File: config.mk
export PLATFORM = ihp-sg13g2
export DESIGN_NAME = logic_gate_unit
export DESIGN_NICKNAME = d
export VERILOG_FILES = /design/src/rtl/logic_gate_pkg.sv /design/src/rtl/logic_gate_unit_gate_bank.sv /design/src/rtl/logic_gate_unit.sv
export SDC_FILE = /design/constraint.sdc
export NUM_CORES = 1
export LEC_CHECK = 0
export BUFFER_PORTS_ARGS = -buffer_cell sg13g2_buf_2
export CAP_MARGIN = 15
export CORE_UTILIZATION = 55
export CTS_CLUSTER_DIAMETER = 100
export CTS_CLUSTER_SIZE = 5
export DETAILED_ROUTE_END_ITERATION = 8
export PLACE_DENSITY = 0.82
export SYNTH_ARGS = -nofsm -noshare
export SYNTH_HDL_FRONTEND = slang
export SYNTH_SLANG_ARGS = --single-unit
export TNS_END_PERCENT = 20
File: constraint.sdc
create_clock -name clk -period 2.03 [get_ports clk]
set_input_delay 0.1015 -clock clk [delete_from_list [all_inputs] [get_ports clk]]
set_output_delay 0.1015 -clock clk [all_outputs]
set_load 0.005 [all_outputs]
File: src/rtl/logic_gate_pkg.sv
// Shared definitions for the logic gate unit: opcodes, sweep FSM states and
// the bitwise gate function used by both the datapath and the sweep engine.
package logic_gate_pkg;

   localparam logic [2:0] OP_NAND = 3'b000;
   localparam logic [2:0] OP_AND  = 3'b001;
   localparam logic [2:0] OP_OR   = 3'b010;
   localparam logic [2:0] OP_NOR  = 3'b011;
   localparam logic [2:0] OP_XOR  = 3'b100;
   localparam logic [2:0] OP_XNOR = 3'b101;
   localparam logic [2:0] OP_NOT  = 3'b110;
   localparam logic [2:0] OP_BUF  = 3'b111;

   typedef enum logic [1:0] {
      SW_IDLE = 2'd0,
      SW_RUN  = 2'd1,
      SW_DONE = 2'd2
   } sweep_state_e;

   // Evaluated at the widest legal operand width; callers truncate to WIDTH.
   function automatic logic [31:0] gate_eval(input logic [2:0]  op,
                                             input logic [31:0] a,
                                             input logic [31:0] b);
      logic [31:0] y;
      y = '0;
      case (op)
         OP_NAND: y = ~(a & b);
         OP_AND:  y =   a & b;
         OP_OR:   y =   a | b;
         OP_NOR:  y = ~(a | b);
         OP_XOR:  y =   a ^ b;
         OP_XNOR: y = ~(a ^ b);
         OP_NOT:  y = ~a;
         OP_BUF:  y =   a;
         default: y = '0;
      endcase
      return y;
   endfunction

endpackage

File: src/rtl/logic_gate_unit_gate_bank.sv
// Combinational WIDTH-bit gate bank; one instance is shared between the
// normal operand path and the exhaustive sweep counter.
module gate_bank
   import logic_gate_pkg::*;
#(
   parameter int WIDTH = 4
) (
   input  logic [2:0]       op_i,
   input  logic [WIDTH-1:0] a_i,
   input  logic [WIDTH-1:0] b_i,
   output logic [WIDTH-1:0] y_o
);

   assign y_o = WIDTH'(gate_eval(op_i, 32'(a_i), 32'(b_i)));

endmodule

File: src/rtl/logic_gate_unit.sv
// Registered WIDTH-bit gate bank with valid/ready handshake and an optional
// exhaustive sweep engine that accumulates a popcount signature.
module logic_gate_unit
   import logic_gate_pkg::*;
#(
   parameter  int WIDTH    = 4,
   parameter  bit SWEEP_EN = 1'b1,
   // clog2(WIDTH * 2^(2*WIDTH)) + 1 written so it cannot overflow at WIDTH=32
   localparam int SW       = 2 * WIDTH + $clog2(WIDTH) + 1
) (
   input  logic             clk,
   input  logic             rst_n,
   input  logic             in_valid,
   output logic             in_ready,
   input  logic [2:0]       op,
   input  logic [WIDTH-1:0] A,
   input  logic [WIDTH-1:0] B,
   output logic             out_valid,
   input  logic             out_ready,
   output logic [WIDTH-1:0] Y,
   input  logic             sweep_start,
   output logic             sweep_busy,
   output logic             sweep_done,
   output logic [SW-1:0]    sweep_sig
);

   logic             accept;
   logic             out_valid_q;
   logic [WIDTH-1:0] y_q;

   logic             sweep_run;
   logic [2:0]       sweep_op;
   logic [WIDTH-1:0] sweep_a;
   logic [WIDTH-1:0] sweep_b;

   logic [2:0]       bank_op;
   logic [WIDTH-1:0] bank_a;
   logic [WIDTH-1:0] bank_b;
   logic [WIDTH-1:0] bank_y;

   assign in_ready = !sweep_busy && (!out_valid_q || out_ready);
   assign accept   = in_valid && in_ready;

   // NOTE: every signal written in always_comb gets a default first, so no
   // path through the block can leave it unassigned and infer a latch.
   always_comb begin
      bank_op = op;
      bank_a  = A;
      bank_b  = B;
      if (sweep_run) begin
         bank_op = sweep_op;
         bank_a  = sweep_a;
         bank_b  = sweep_b;
      end
   end

   gate_bank #(.WIDTH(WIDTH)) u_gate_bank (
      .op_i (bank_op),
      .a_i  (bank_a),
      .b_i  (bank_b),
      .y_o  (bank_y)
   );

   // NOTE: sequential state uses non-blocking assignments only, so every
   // register samples the pre-edge values regardless of statement order.
   always_ff @(posedge clk or negedge rst_n) begin
      if (!rst_n) begin
         out_valid_q <= 1'b0;
         y_q         <= '0;
      end else if (accept) begin
         out_valid_q <= 1'b1;
         y_q         <= bank_y;
      end else if (out_ready) begin
         out_valid_q <= 1'b0;
      end
   end

   assign out_valid = out_valid_q;
   assign Y         = y_q;

   generate
      if (SWEEP_EN) begin : g_sweep
         localparam logic [2*WIDTH-1:0] CNT_LAST = '1;

         sweep_state_e       state_q;
         logic [2*WIDTH-1:0] cnt_q;
         logic [2:0]         op_q;
         logic [SW-1:0]      sig_q;
         logic               busy_q;
         logic               done_q;

         always_ff @(posedge clk or negedge rst_n) begin
            if (!rst_n) begin
               state_q <= SW_IDLE;
               cnt_q   <= '0;
               op_q    <= OP_NAND;
               sig_q   <= '0;
               busy_q  <= 1'b0;
               done_q  <= 1'b0;
            end else begin
               case (state_q)
                  SW_IDLE: begin
                     // A start that collides with a pending result or an accept is dropped.
                     if (sweep_start && !out_valid_q && !accept) begin
                        state_q <= SW_RUN;
                        busy_q  <= 1'b1;
                        op_q    <= op;
                        cnt_q   <= '0;
                        sig_q   <= '0;
                     end
                  end
                  SW_RUN: begin
                     sig_q <= sig_q + SW'($countones(bank_y));
                     if (cnt_q == CNT_LAST) begin
                        state_q <= SW_DONE;
                        done_q  <= 1'b1;
                     end else begin
                        cnt_q <= cnt_q + 1'b1;
                     end
                  end
                  SW_DONE: begin
                     state_q <= SW_IDLE;
                     busy_q  <= 1'b0;
                     done_q  <= 1'b0;
                  end
                  default: begin
                     state_q <= SW_IDLE;
                     busy_q  <= 1'b0;
                     done_q  <= 1'b0;
                  end
               endcase
            end
         end

         assign sweep_run  = (state_q == SW_RUN);
         assign sweep_op   = op_q;
         assign sweep_a    = cnt_q[2*WIDTH-1:WIDTH];
         assign sweep_b    = cnt_q[WIDTH-1:0];
         assign sweep_busy = busy_q;
         assign sweep_done = done_q;
         assign sweep_sig  = sig_q;
      end else begin : g_no_sweep
         assign sweep_run  = 1'b0;
         assign sweep_op   = OP_NAND;
         assign sweep_a    = '0;
         assign sweep_b    = '0;
         assign sweep_busy = 1'b0;
         assign sweep_done = 1'b0;
         assign sweep_sig  = '0;
      end
   endgenerate

endmodule

=== After elaboration in Yosys (flattened, before gate mapping) ===
Index checks and enable logic that the tools add are counted.

* Register bits after elaboration: 31
* Input port bits: 16
* Output and inout port bits: 19
* Word-level logic and storage cells: 70

* $add $sub $neg: 5
* Eq/ne operators: 12
* Multiplexer cells: 18
* Bitwise logic cells: 9
* Reductions and logical operators: 18

{| class="wikitable"
|+ Operators with widths
! kind !! count
|-
| $pmux W4 S8 || 1
|-
| $pmux W11 S2 || 1
|-
| $mux W8 || 2
|-
| $not A4 Y4 || 4
|-
| $pmux W8 S2 || 1
|-
| $eq A3 B3 Y1 const B || 4
|-
| $add A11 B3 Y11 || 1
|-
| $mux W11 || 1
|-
| $reduce_and A2 Y1 || 5
|-
| $add A8 B1 Y8 const B || 1
|-
| $eq A8 B8 Y1 const B || 1
|-
| $mux W4 || 2
|-
| $eq A3 B2 Y1 const B || 2
|-
| $add A1 B1 Y2 || 2
|-
| $and A4 B4 Y4 || 1
|-
| $logic_and A1 B1 Y1 || 4
|-
| $mux W1 || 4
|-
| $mux W2 || 2
|-
| $ne A2 B2 Y1 const B || 2
|-
| $or A4 B4 Y4 || 1
|-
| $pmux W1 S2 || 2
|-
| $pmux W2 S2 || 1
|-
| $reduce_bool A2 Y1 || 2
|-
| $xor A4 B4 Y4 || 1
|-
| 11 further kinds || 14
|}

=== Longest topological paths before layout ===
Gate-level depths: netlist (run 1).

* Depth after elaboration: 9
* Depth in mapped cells: 14
* Depth with buffers taken out: 10

=== By module ===
From an unflattened synthesis (run 1), not the netlist that was laid out.

* Cells, all modules: 227
* Area total of the unflattened synthesis: 3619.5 um^2

{| class="wikitable"
|+ Modules (own cells, without submodules)
! module !! times used !! cells each !! area an instance (um^2) !! sequential area each (um^2)
|-
| logic_gate_unit || 1 || 200 || 3323.9 || 1518.7
|-
| gate_bank || 1 || 27 || 295.6 || 0.0
|}

=== Worst setup path before layout (run 1) ===
OpenSTA, ideal clock, no wires.

* Path kind: register -> register
* From: register g_sweep.state_q[1]
* To: register g_sweep.sig_q[5] (netlist: sweep_sig[5])
* Library setup time: 0.117 ns
* Arrival: 1.707 ns
* Required time: 1.913 ns
* Path slack: 0.206 ns
* Stages on the path, launching flop included: 13
* Buffers on the path: 2
* Clock period less this slack: 1.824 ns
* Cell sequence: dfrbpq_1 nand2b_2 buf_8 mux2_1 a21o_1 a221oi_1 nor2_1 o21ai_1 nand3_1 nand4_1 buf_8 a21o_1 a21o_1

* Longest elaborated chain between the ends: 9
* Elaborated cells between the ends (all ways): 29
* Those cells by class: 4 x add/sub; 9 x eq/ne; 5 x mux; 7 x bitwise; 4 x reduce/logical

{| class="wikitable"
|+ RTL lines
! item !! line !! source
|-
| start, declared || logic_gate_unit.sv:85 || <nowiki>sweep_state_e state_q;</nowiki>
|-
| start signal, assigned || logic_gate_unit.sv:94 || <nowiki>state_q <= SW_IDLE;</nowiki>
|-
| start signal, assigned || logic_gate_unit.sv:105 || <nowiki>state_q <= SW_RUN;</nowiki>
|-
| start signal, assigned || logic_gate_unit.sv:115 || <nowiki>state_q <= SW_DONE;</nowiki>
|-
| $eq A2 B1 Y1 || logic_gate_unit.sv:101, logic_gate_unit.sv:135 ||
|-
| $mux W4 || logic_gate_unit.sv:50 || <nowiki>if (sweep_run) begin</nowiki>
|-
| $xor A4 B4 Y4, or another cell as far along || logic_gate_pkg.sv:31, logic_gate_pkg.sv:32 ||
|-
| $not A4 Y4 (on tied branches) || logic_gate_pkg.sv:32, logic_gate_pkg.sv:27, logic_gate_pkg.sv:30 ||
|-
| $pmux W4 S8 || logic_gate_pkg.sv:26 || <nowiki>case (op)</nowiki>
|-
| $add A1 B1 Y2 (implied by the code) || logic_gate_unit.sv:113 || <nowiki>sig_q <= sig_q + SW'($countones(bank_y));</nowiki>
|-
| $add A2 B2 Y3 (implied by the code) || logic_gate_unit.sv:113 ||
|-
| $add A11 B3 Y11 || logic_gate_unit.sv:113 ||
|-
| $pmux W11 S2 || logic_gate_unit.sv:101 || <nowiki>case (state_q)</nowiki>
|-
| end signal, assigned || logic_gate_unit.sv:113 ||
|-
| end, declared || logic_gate_unit.sv:88 || <nowiki>logic [SW-1:0] sig_q;</nowiki>
|}

Several ways; a longest one is shown, not always the timed one.
A chain may end at the register's enable or synchronous reset.

=== Worst setup path in the final report (run 1) ===
* From: register g_sweep.state_q[0]
* To: register g_sweep.sig_q[6] (netlist: sweep_sig[6])

Same word-level chain as after synthesis.

==> run summary, run 1 <==
Share of cells above drive strength 1 -> 0.1821
Worst-path clk slew -> 0.04 ns
1st-iter DRT viols -> 126
Yosys warnings -> 1
# rows -> 22
Worst VDD drop -> 3384 uV
Metal2 usage -> 0.1920
Tap Cells -> 0
HPWL Detailed -> 5951 um
Via density -> 6.244
WL Metal3 -> 3330 um
DRT Metal2 WL -> 4241 um
Skew final -> 0.005581 ns
Syn-to-layout area delta -> 18.93%
Placed cells -> 331
Overall Global Routing Usage -> 0.07417
Initial antenna violation count -> 0
Die height -> 119.8 um
First-pass GRT wire length -> 12,220 um
Crit path launch type -> flip-flop
Flops & latches, synth -> 31
R2R setup slack -> 0.04 ns
Final Non-Filler Cells -> 357
Worst Hold Class -> in2reg
Final Routed Wirelength -> 7906 um
Most used routing layer -> Metal2
Total number of vias -> 2,229
Tcrit/Tclk final -> 0.9809
Sink Count -> 31
Comb pwr share -> 0.050
Most instantiated cells after synthesis -> 31 x dfrbpq_1, 31 x nand2_1, 27 x nor2_1
Die X -> 119.8 um
Aggregate global routing overflow -> 0
Total core area -> 7025 sq um
Mapped cell area -> 3959 sq um
Clock share of power -> 0.262
Layout Nets -> 374
Seq pwr share -> 0.688
H-tree Lvls -> 3
Initial Util -> 0.5635
Final Hold Vio Count -> 0
Critical path class -> reg2reg
RSZ-0062 raised after global routing -> true
Setup violators final -> 0
Worst Path Required -> 2.12 ns
GP Congestion -> 0.4866
Crit path max fanout -> 6
Residual DRC -> 0
ANT nets after route -> 0
CP arrival -> 2.09 ns
Worst skew pair latency -> 0.22 ns
Distinct cells, synth -> 28
Sw Share -> 0.1540
Buffer depth of the longest clock path -> 2
Dominant cells by area after synthesis -> dfrbpq_1 38%, a21o_1 6.1%, nand2_1 5.7%
Slew Limit Fails -> 0
Largest net degree at the start of global routing -> 9
Root Buffer -> buf_4
Seq/Total Area, Yosys -> 0.3836
Routed wire per std cell -> 22.15 um
Psw -> 0.0001803 W
Internal -> 0.0009904 W
Initial DRT Pass Iterations -> 4
Max-fanout violation count -> 0
Status -> completed
Number of global-route vias before repair -> 2,133
TritonCTS clock tree -> done
Tmin final -> 1.991 ns
Fmax -> 502.2 MHz
Largest area contributor in the netlist -> dfrbpq_1
Mapped Avg Cell Area -> 14.14 sq um
Slew Limit Headroom -> 0.8406
Routing usage on Metal4 -> 0
Boundary pin count -> 35
TritonCTS Buffers -> 9
Total leakage power -> 171.2 nW
GR Util Metal3 -> 0.1141
Share of the synthesized area in the top cell type -> 0.3836
Pwr dens -> 248.7 nW/um^2
DIE AREA -> 14,360 sq um
Ys flop type -> dfrbpq_1
Tightest Pin Transition -> 0.3996 ns
Diodes inserted -> 0
Routed Metal4 length -> 333 um
Syn_nets -> 296
Util after Layout -> 0.6702
Cell count after synthesis -> 280
Max-cap violation count -> 0
Port buffer count -> 34
Setup crit end kind -> flip-flop
[per-stage QoR]
stage | hold slack, ns | setup slack (ns) | instance area, sq um | setup TNS [ns] | total power, W
final | 0.1138 | 0.03868 | 4708 | 0 | 0.001171
after global routing | 0.1064 | -0.1104 | 4708 | -0.5288 | 0.001210
after CTS | 0.1046 | 0.005566 | 4500 | 0 | 0.001178
after detailed placement | 0.2930 | -0.02533 | 4345 | -0.02533 | 0.0008710
after global placement | 0.2933 | 0.01618 | 4345 | 0 | 0.0008695
after floorplan | 0.1985 | 0.2059 | 3959 | 0 | 0.0008325
[cell usage in the layout (no fill, tap or decap), types with 10 or more instances in the layout]
cell,synthesis,final
buf_2,2,40
and2_1,15,15
or3_1,10,10
buf_1,9,36
nor2_1,27,27
nand2_1,31,30
a21o_1,19,19
a21oi_1,21,21
dfrbpq_1,31,28
inv_1,12,13
nand3_1,22,22
o21ai_1,18,18
[registers in the layout, summed over array words and instances (netlist names)]
| name | cells |
|---|---|
| out_valid | 1 |
| sweep_busy | 1 |
| sweep_sig | 11 |
| Y | 4 |
| g_sweep.op_q | 3 |
| g_sweep.cnt_q | 8 |
| g_sweep.state_q | 2 |
| sweep_done | 1 |
[power by group through the flow]
stage / Combinational, W / Clock, W / Sequential (W)
after global placement: 0.0000578 / 0 / 0.000812
after global routing: 0.0000653 / 0.000338 / 0.000806
after CTS: 0.0000590 / 0.000315 / 0.000804
final: 0.0000590 / 0.000306 / 0.000806
after detailed placement: 0.0000587 / 0 / 0.000812
after floorplan: 0.0000202 / 0 / 0.000812
[critical path, stage by stage, from the launching register on]
cell and delay, ns:
dfrbpq_2 0.19, nor2b_2 0.17, buf_8 0.11, nand3_1 0.12, nand3_1 0.09, a221oi_1 0.10
buf_2 0.13, nor3_1 0.12, o21ai_1 0.09, nand3_1 0.11, nand4_1 0.28, buf_1 0.14
or4_1 0.17, o21ai_1 0.04
[layout make-up]
cell class                 instances  area (sq um)
timing repair buffer              81         742.1
inverter                          12         65.32
clock inverter                     1         5.443
clock buffer                       9         130.6
fill                             360          2317
multi-input combinational        223          2241
sequential                        31          1524
[worst paths after layout]
| path | start | to | cells after the start |
|---|---|---|---|
| setup reg to reg | g_sweep.state_q[0] | sweep_sig[6] | 13 |
| hold / removal | op[1] | g_sweep.op_q[1] | 2 |
| hold reg to reg | Y[0] | Y[0] | 2 |
| min in group asynchronous | rst_n | g_sweep.cnt_q[7] | 1 |
| max in group asynchronous | rst_n | g_sweep.state_q[1] | 3 |
| setup / recovery | g_sweep.state_q[0] | sweep_sig[6] | 13 |
[cell families (layout without fill, tap and decap cells)]
logic type / after synthesis / after routing / synth area share
multiplexers: 9 / 9 / 0.04125
AND/OR/NAND/NOR: 140 / 140 / 0.3135
AO/OA/AOI/OAI: 70 / 70 / 0.1915
flip-flops: 31 / 31 / 0.3836
XOR/XNOR: 4 / 4 / 0.01467
buffers and inverters: 26 / 103 / 0.05546
[per-layer routing]
layer   up-vias  share of wire
Metal2     1003           0.54
Metal3       59           0.42
Metal5        -        0.00013
Metal1     1165              -
Metal4        2          0.042
[what timing repair did]
action | in CTS | in global routing
endpoints found under the setup margin | 2 | 10
resized for setup | 3 | 17
pin swaps | 1 | 16
setup buffers | 1 | 15
hold buffers | 0 | 0
No activity file was read; power rests on OpenSTA's default activity.
==> run 2: changes to the inputs <==
--- a/config.mk
+++ b/config.mk
@@ -11,8 +11,9 @@
 export CTS_CLUSTER_DIAMETER = 100
 export CTS_CLUSTER_SIZE = 5
 export DETAILED_ROUTE_END_ITERATION = 8
-export PLACE_DENSITY = 0.82
+export PLACE_DENSITY = 0.83
 export SYNTH_ARGS = -nofsm -noshare
 export SYNTH_HDL_FRONTEND = slang
+export SYNTH_HIERARCHICAL = 1
 export SYNTH_SLANG_ARGS = --single-unit
 export TNS_END_PERCENT = 20
==> run summary, run 2 <==
Status -> complete, but fails checks
Failing checks -> negative setup slack
Tcrit/Tclk final -> 1.010
Layout Nets -> 316
Share of cells above drive strength 1 -> 0.2328
Overall Global Routing Usage -> 0.07061
Max-fanout violation count -> 0
Worst path depth -> 14
Crit path launch type -> flip-flop
Most used cell along the critical path -> buf_2
Slew Limit Fails -> 0
Tightest Pin Transition -> 0.4265 ns
CP cell instances -> nor2b_2 > mux2_2 > and2_2 > a22oi_1 > nand3_1 > xnor2_1 > buf_2 > buf_2 > nor2_2 > o21ai_1 > buf_1 > and4_1 > mux2_1 > inv_2
Critical path buffer and inverter count -> 4
Critical Path Slowest Stage Cell -> mux2_2
Residual DRC -> 0
CP max stage delay -> 0.24 ns
First-pass GRT wire length -> 10,890 um
Tmin final -> 2.049 ns
Initial antenna violation count -> 0
Most instantiated cells after synthesis -> 31 x dfrbpq_1, 25 x o21ai_1, 23 x nand2_1
Setup violators final -> 7
Cell count after synthesis -> 227
Aggregate global routing overflow -> 0
Setup crit end kind -> flip-flop
R2r endpoint -> sweep_sig[9]
Ys flop type -> dfrbpq_1
Total number of vias -> 1,883
RSZ-0062 raised after global routing -> true
Worst slack at placement -> -0.08194 ns
Distinct cells, synth -> 34
Boundary pin count -> 35
Initial Util -> 0.5655
Max FFs per register -> 11
Largest area contributor in the netlist -> dfrbpq_1
Mapped cell area -> 3620 sq um
Number of global-route vias before repair -> 1,817
Diodes inserted -> 0
Seq/Total Area, Yosys -> 0.4196
Slew Limit Headroom -> 0.8299
Yosys warnings -> 4
CP Capture Point -> sweep_sig[9]
TritonCTS Buffers -> 9
Largest net degree at the start of global routing -> 9
Max-cap violation count -> 0
TritonCTS clock tree -> done
Worst-path clk slew -> 0.04 ns
Commonest non-fill, non-tap cell in the layout -> buf_2
Final Hold Vio Count -> 0
R2R setup slack -> -0.02 ns
Fin area -> 4271 sq um
Routed wire per std cell -> 22.40 um
Fmax -> 487.9 MHz
Tap Cells -> 0
HPWL Detailed -> 5199 um
Hold slack -> 0.07933 ns
Dominant cells by area after synthesis -> dfrbpq_1 42%, mux2_1 8.5%, o21ai_1 6.3%
Port buffer count -> 34
Count leader, synth -> dfrbpq_1
Skew final -> 0.007358 ns
1st-iter DRT viols -> 117
Crit path max fanout -> 5
CP arrival -> 2.16 ns
Family with the most delay on the worst path -> simple AND/OR/NAND/NOR gates
Worst Reg-to-Reg Cells -> 14
Commonest non-fill, non-tap cells in the layout -> 47 x buf_2, 31 x buf_1, 29 x dfrbpq_1, 25 x o21ai_1, 23 x nand2_1
# rows -> 21
Worst Hold Class -> in2reg
Hold-fix buffers at CTS -> 0
H-tree Lvls -> 3
Post-DP Area -> 3935 sq um
Sink Count -> 31
Mapped Avg Cell Area -> 15.95 sq um
Worst skew pair latency -> 0.22 ns
Critical Path Start -> g_sweep.state_q[0]
Die height -> 116.1 um
ANT nets after route -> 0
Final Routed Wirelength -> 6833 um
Share of the synthesized area in the top cell type -> 0.4196
Via density -> 6.174
Critical path class -> reg2reg
Syn_nets -> 243
Util after Layout -> 0.6672
DIE AREA -> 13,490 sq um
Root Buffer -> buf_4
Worst setup margin -> -0.01941 ns
GP Congestion -> 0.4879
Flops & latches, synth -> 31
Syn-to-layout area delta -> 18.00%
Die X -> 116.1 um
Initial DRT Pass Iterations -> 4
Worst Path Required -> 2.14 ns
Buffer depth of the longest clock path -> 2
Total core area -> 6401 sq um
RR Startpoint -> g_sweep.state_q[0]
==> run 2: repair_timing <==
action                                  in CTS  in global routing
hold endpoints to repair                     0                  0
endpoints found under the setup margin       5                 11
pin swaps                                    4                 13
setup buffers                                5                 11
gates resized for setup                      2                 12
==> run 2: how the worst min path moves through the flow <==
stage                     startpoint              end  slack, ns  cells after the start
after floorplan                rst_n             Y[0]       0.20                      0
after global placement          Y[0]             Y[0]       0.28                      2
after detailed placement        Y[0]             Y[0]       0.28                      2
after CTS                      op[2]  g_sweep.op_q[2]       0.07                      2
after global routing           op[2]  g_sweep.op_q[2]       0.06                      2
final                          op[1]  g_sweep.op_q[1]       0.08                      2
==> run 2: area by class of cell <==
type | instances | area (sq um)
fillers | 330 | 2130
multi-input cells | 174 | 1894
flip-flops and latches | 31 | 1522
repair buffers | 72 | 607.8
clock buffers | 15 | 174.2
inverters | 12 | 67.13
clock inverters | 1 | 5.443
==> run 2: through the flow <==
stage          cells  setup TNS [ns]
2_1_floorplan    227        -0.08091
3_3_place_gp     273        -0.04986
3_5_place_dp     273         -0.2118
4_1_cts          294               0
5_1_grt          305          -1.103
6_report         305        -0.06531
==> run 2: layer usage <==
metal | vias to the layer above | GRT usage | wire length, um
Metal5 | - | 0 | 0
Metal2 | 853 | 0.1823 | 3581
Metal1 | 984 | - | -
Metal3 | 46 | 0.1098 | 2999
Metal4 | 0 | 0 | 251
==> run 2: cell families (layout without fill, tap and decap cells) <==
kind of cell / after synthesis / after routing / synth area share
and+or+nand+nor: 103 / 103 / 0.2722
buffers and inverters: 22 / 100 / 0.06216
muxes: 17 / 17 / 0.08522
DFF: 31 / 31 / 0.4196
xor gates and xnor gates: 8 / 8 / 0.03208
AOI/OAI and AO/OA: 46 / 46 / 0.1288
Power of run 2 is left out: the tool's default activity adds up to more than one toggle a clock period on the data nets, which glitch-free logic cannot reach.
==> run 3: changes to the inputs <==
--- a/config.mk
+++ b/config.mk
@@ -8,6 +8,7 @@
 export BUFFER_PORTS_ARGS = -buffer_cell sg13g2_buf_2
 export CAP_MARGIN = 15
 export CORE_UTILIZATION = 55
+export CTS_BUF_LIST = sg13g2_buf_8
 export CTS_CLUSTER_DIAMETER = 100
 export CTS_CLUSTER_SIZE = 5
 export DETAILED_ROUTE_END_ITERATION = 8
==> run summary, run 3 (synthesized netlist as in run 2, its figures left out) <==
Final Routed Wirelength -> 6936 um
Boundary pin count -> 35
ANT nets after route -> 0
Crit path launch type -> flip-flop
First-pass GRT wire length -> 10,980 um
Setup crit end kind -> flip-flop
DRT Metal2 WL -> 3459 um
Root Buffer -> buf_8
Final Hold Vio Count -> 0
Crit path max fanout -> 5
TritonCTS clock tree -> done
TritonCTS Buffers -> 9
CP max stage delay -> 0.24 ns
Max FFs per register -> 11
Slew Limit Fails -> 0
1st-iter DRT viols -> 129
RSZ-0062 raised after global routing -> true
Via density -> 6.239
Total number of vias -> 1,909
Worst path depth -> 14
Routed Metal4 length -> 421 um
Worst Reg-to-Reg Cells -> 14
Overall Global Routing Usage -> 0.07121
Residual DRC -> 0
Setup violators final -> 4
Layout Nets -> 317
Initial antenna violation count -> 0
Diodes inserted -> 0
Worst Hold Class -> in2reg
Total of fill cells in the finished design -> 323
Sink Count -> 31
H-tree Lvls -> 3
Tightest Pin Transition -> 0.4192 ns
Number of global-route vias before repair -> 1,824
Worst skew pair latency -> 0.17 ns
HPWL Detailed -> 5199 um
Hold-fix buffers at CTS -> 0
Critical Path Slowest Stage Cell -> mux2_2
Aggregate global routing overflow -> 0
CP arrival -> 2.10 ns
Die X -> 116.1 um
Initial DRT Pass Iterations -> 4
Failing checks -> negative setup slack
Fmax -> 483.9 MHz
Worst-path clk slew -> 0.03 ns
Commonest non-fill, non-tap cell in the layout -> buf_2
Largest net degree at the start of global routing -> 9
Critical path class -> reg2reg
Highest routed metal layer -> Metal5
# rows -> 21
Worst setup margin -> -0.03665 ns
Buffer depth of the longest clock path -> 2
Util after Layout -> 0.6791
Max-cap violation count -> 0
Skew final -> 0.004265 ns
Share of cells above drive strength 1 -> 0.2288
DIE AREA -> 13,490 sq um
Tmin final -> 2.067 ns
Total core area -> 6401 sq um
WL Metal3 -> 3037 um
Tap Cells -> 0
Syn-to-layout area delta -> 20.10%
Routed wire per std cell -> 22.67 um
Critical path buffer and inverter count -> 3
Tcrit/Tclk final -> 1.018
Max-fanout violation count -> 0
GP Congestion -> 0.4879
Initial Util -> 0.5655
Worst Path Required -> 2.06 ns
Family with the most delay on the worst path -> simple AND/OR/NAND/NOR gates
Hold slack -> 0.1379 ns
Commonest non-fill, non-tap cells in the layout -> 46 x buf_2, 29 x dfrbpq_1, 27 x buf_1, 25 x o21ai_1, 23 x nand2_1
Slew Limit Headroom -> 0.8328
Port buffer count -> 34
Status -> complete, but fails checks
CP cell instances -> nor2b_2 > mux2_2 > and2_2 > a22oi_1 > nand3_1 > xnor2_1 > buf_2 > buf_2 > nor2_2 > o21ai_1 > and3_2 > buf_1 > nand4_1 > o21ai_1
Worst hold path depth -> 2
Die height -> 116.1 um
==> run 3: worst paths after layout <==
kind | from | endpoint | slack (ns)
max in group asynchronous | rst_n | g_sweep.cnt_q[5] | 1.30
setup / recovery | g_sweep.state_q[0] | sweep_sig[5] | -0.04
setup reg to reg | g_sweep.state_q[0] | sweep_sig[5] | -0.04
hold / removal | op[1] | g_sweep.op_q[1] | 0.14
hold reg to reg | Y[0] | Y[0] | 0.29
min in group asynchronous | rst_n | sweep_done | 0.18
==> run 3: cell type report <==
cell class | count | area [sq um] | share of cell area
Multi-Input combinational cell | 174 | 1894 | 0.4357
Timing Repair Buffer | 73 | 613.3 | 0.1411
Inverter | 12 | 67.13 | 0.01544
Clock buffer | 9 | 212.3 | 0.04883
Sequential cell | 31 | 1522 | 0.3502
Clock inverter | 7 | 38.10 | 0.008765
==> run 3: repair_timing <==
action | 4_1_cts | 5_1_grt
setup endpoints to repair | 5 | 11
endpoints found under the hold margin | 0 | 0
pin swaps | 3 | 13
setup buffers | 5 | 12
cloned | 0 | 0
resized for setup | 2 | 11
==> run 3: layer usage <==
metal   GRT usage  vias up
Metal1          -      984
Metal4          0        2
Metal5          0        -
Metal2     0.1858      850
Metal3     0.1092       73
==> run 3: metrics by stage <==
stage                     area, sq um  setup TNS, ns  setup WS, ns  std cells
final                            4347       -0.06150      -0.03665        306
after global routing             4347         -1.181       -0.1583        306
after CTS                        4229              0     0.0008102        294
after detailed placement         3935        -0.2118      -0.08194        273
after global placement           3935       -0.04986      -0.04986        273
after floorplan                  3642       -0.08091      -0.04347        227
==> run 3: worst reg2reg max path: cells and delay by family, from the launching register on <==
family                    cells  stage delay (ns)
muxes                         1             0.24
and+or+nand+nor               6             0.77
AOI/OAI and AO/OA             3             0.32
DFF                           1             0.19
xor gates and xnor gates      1             0.11
buffers and inverters         3             0.32
Power of run 3 is left out for the same reason.
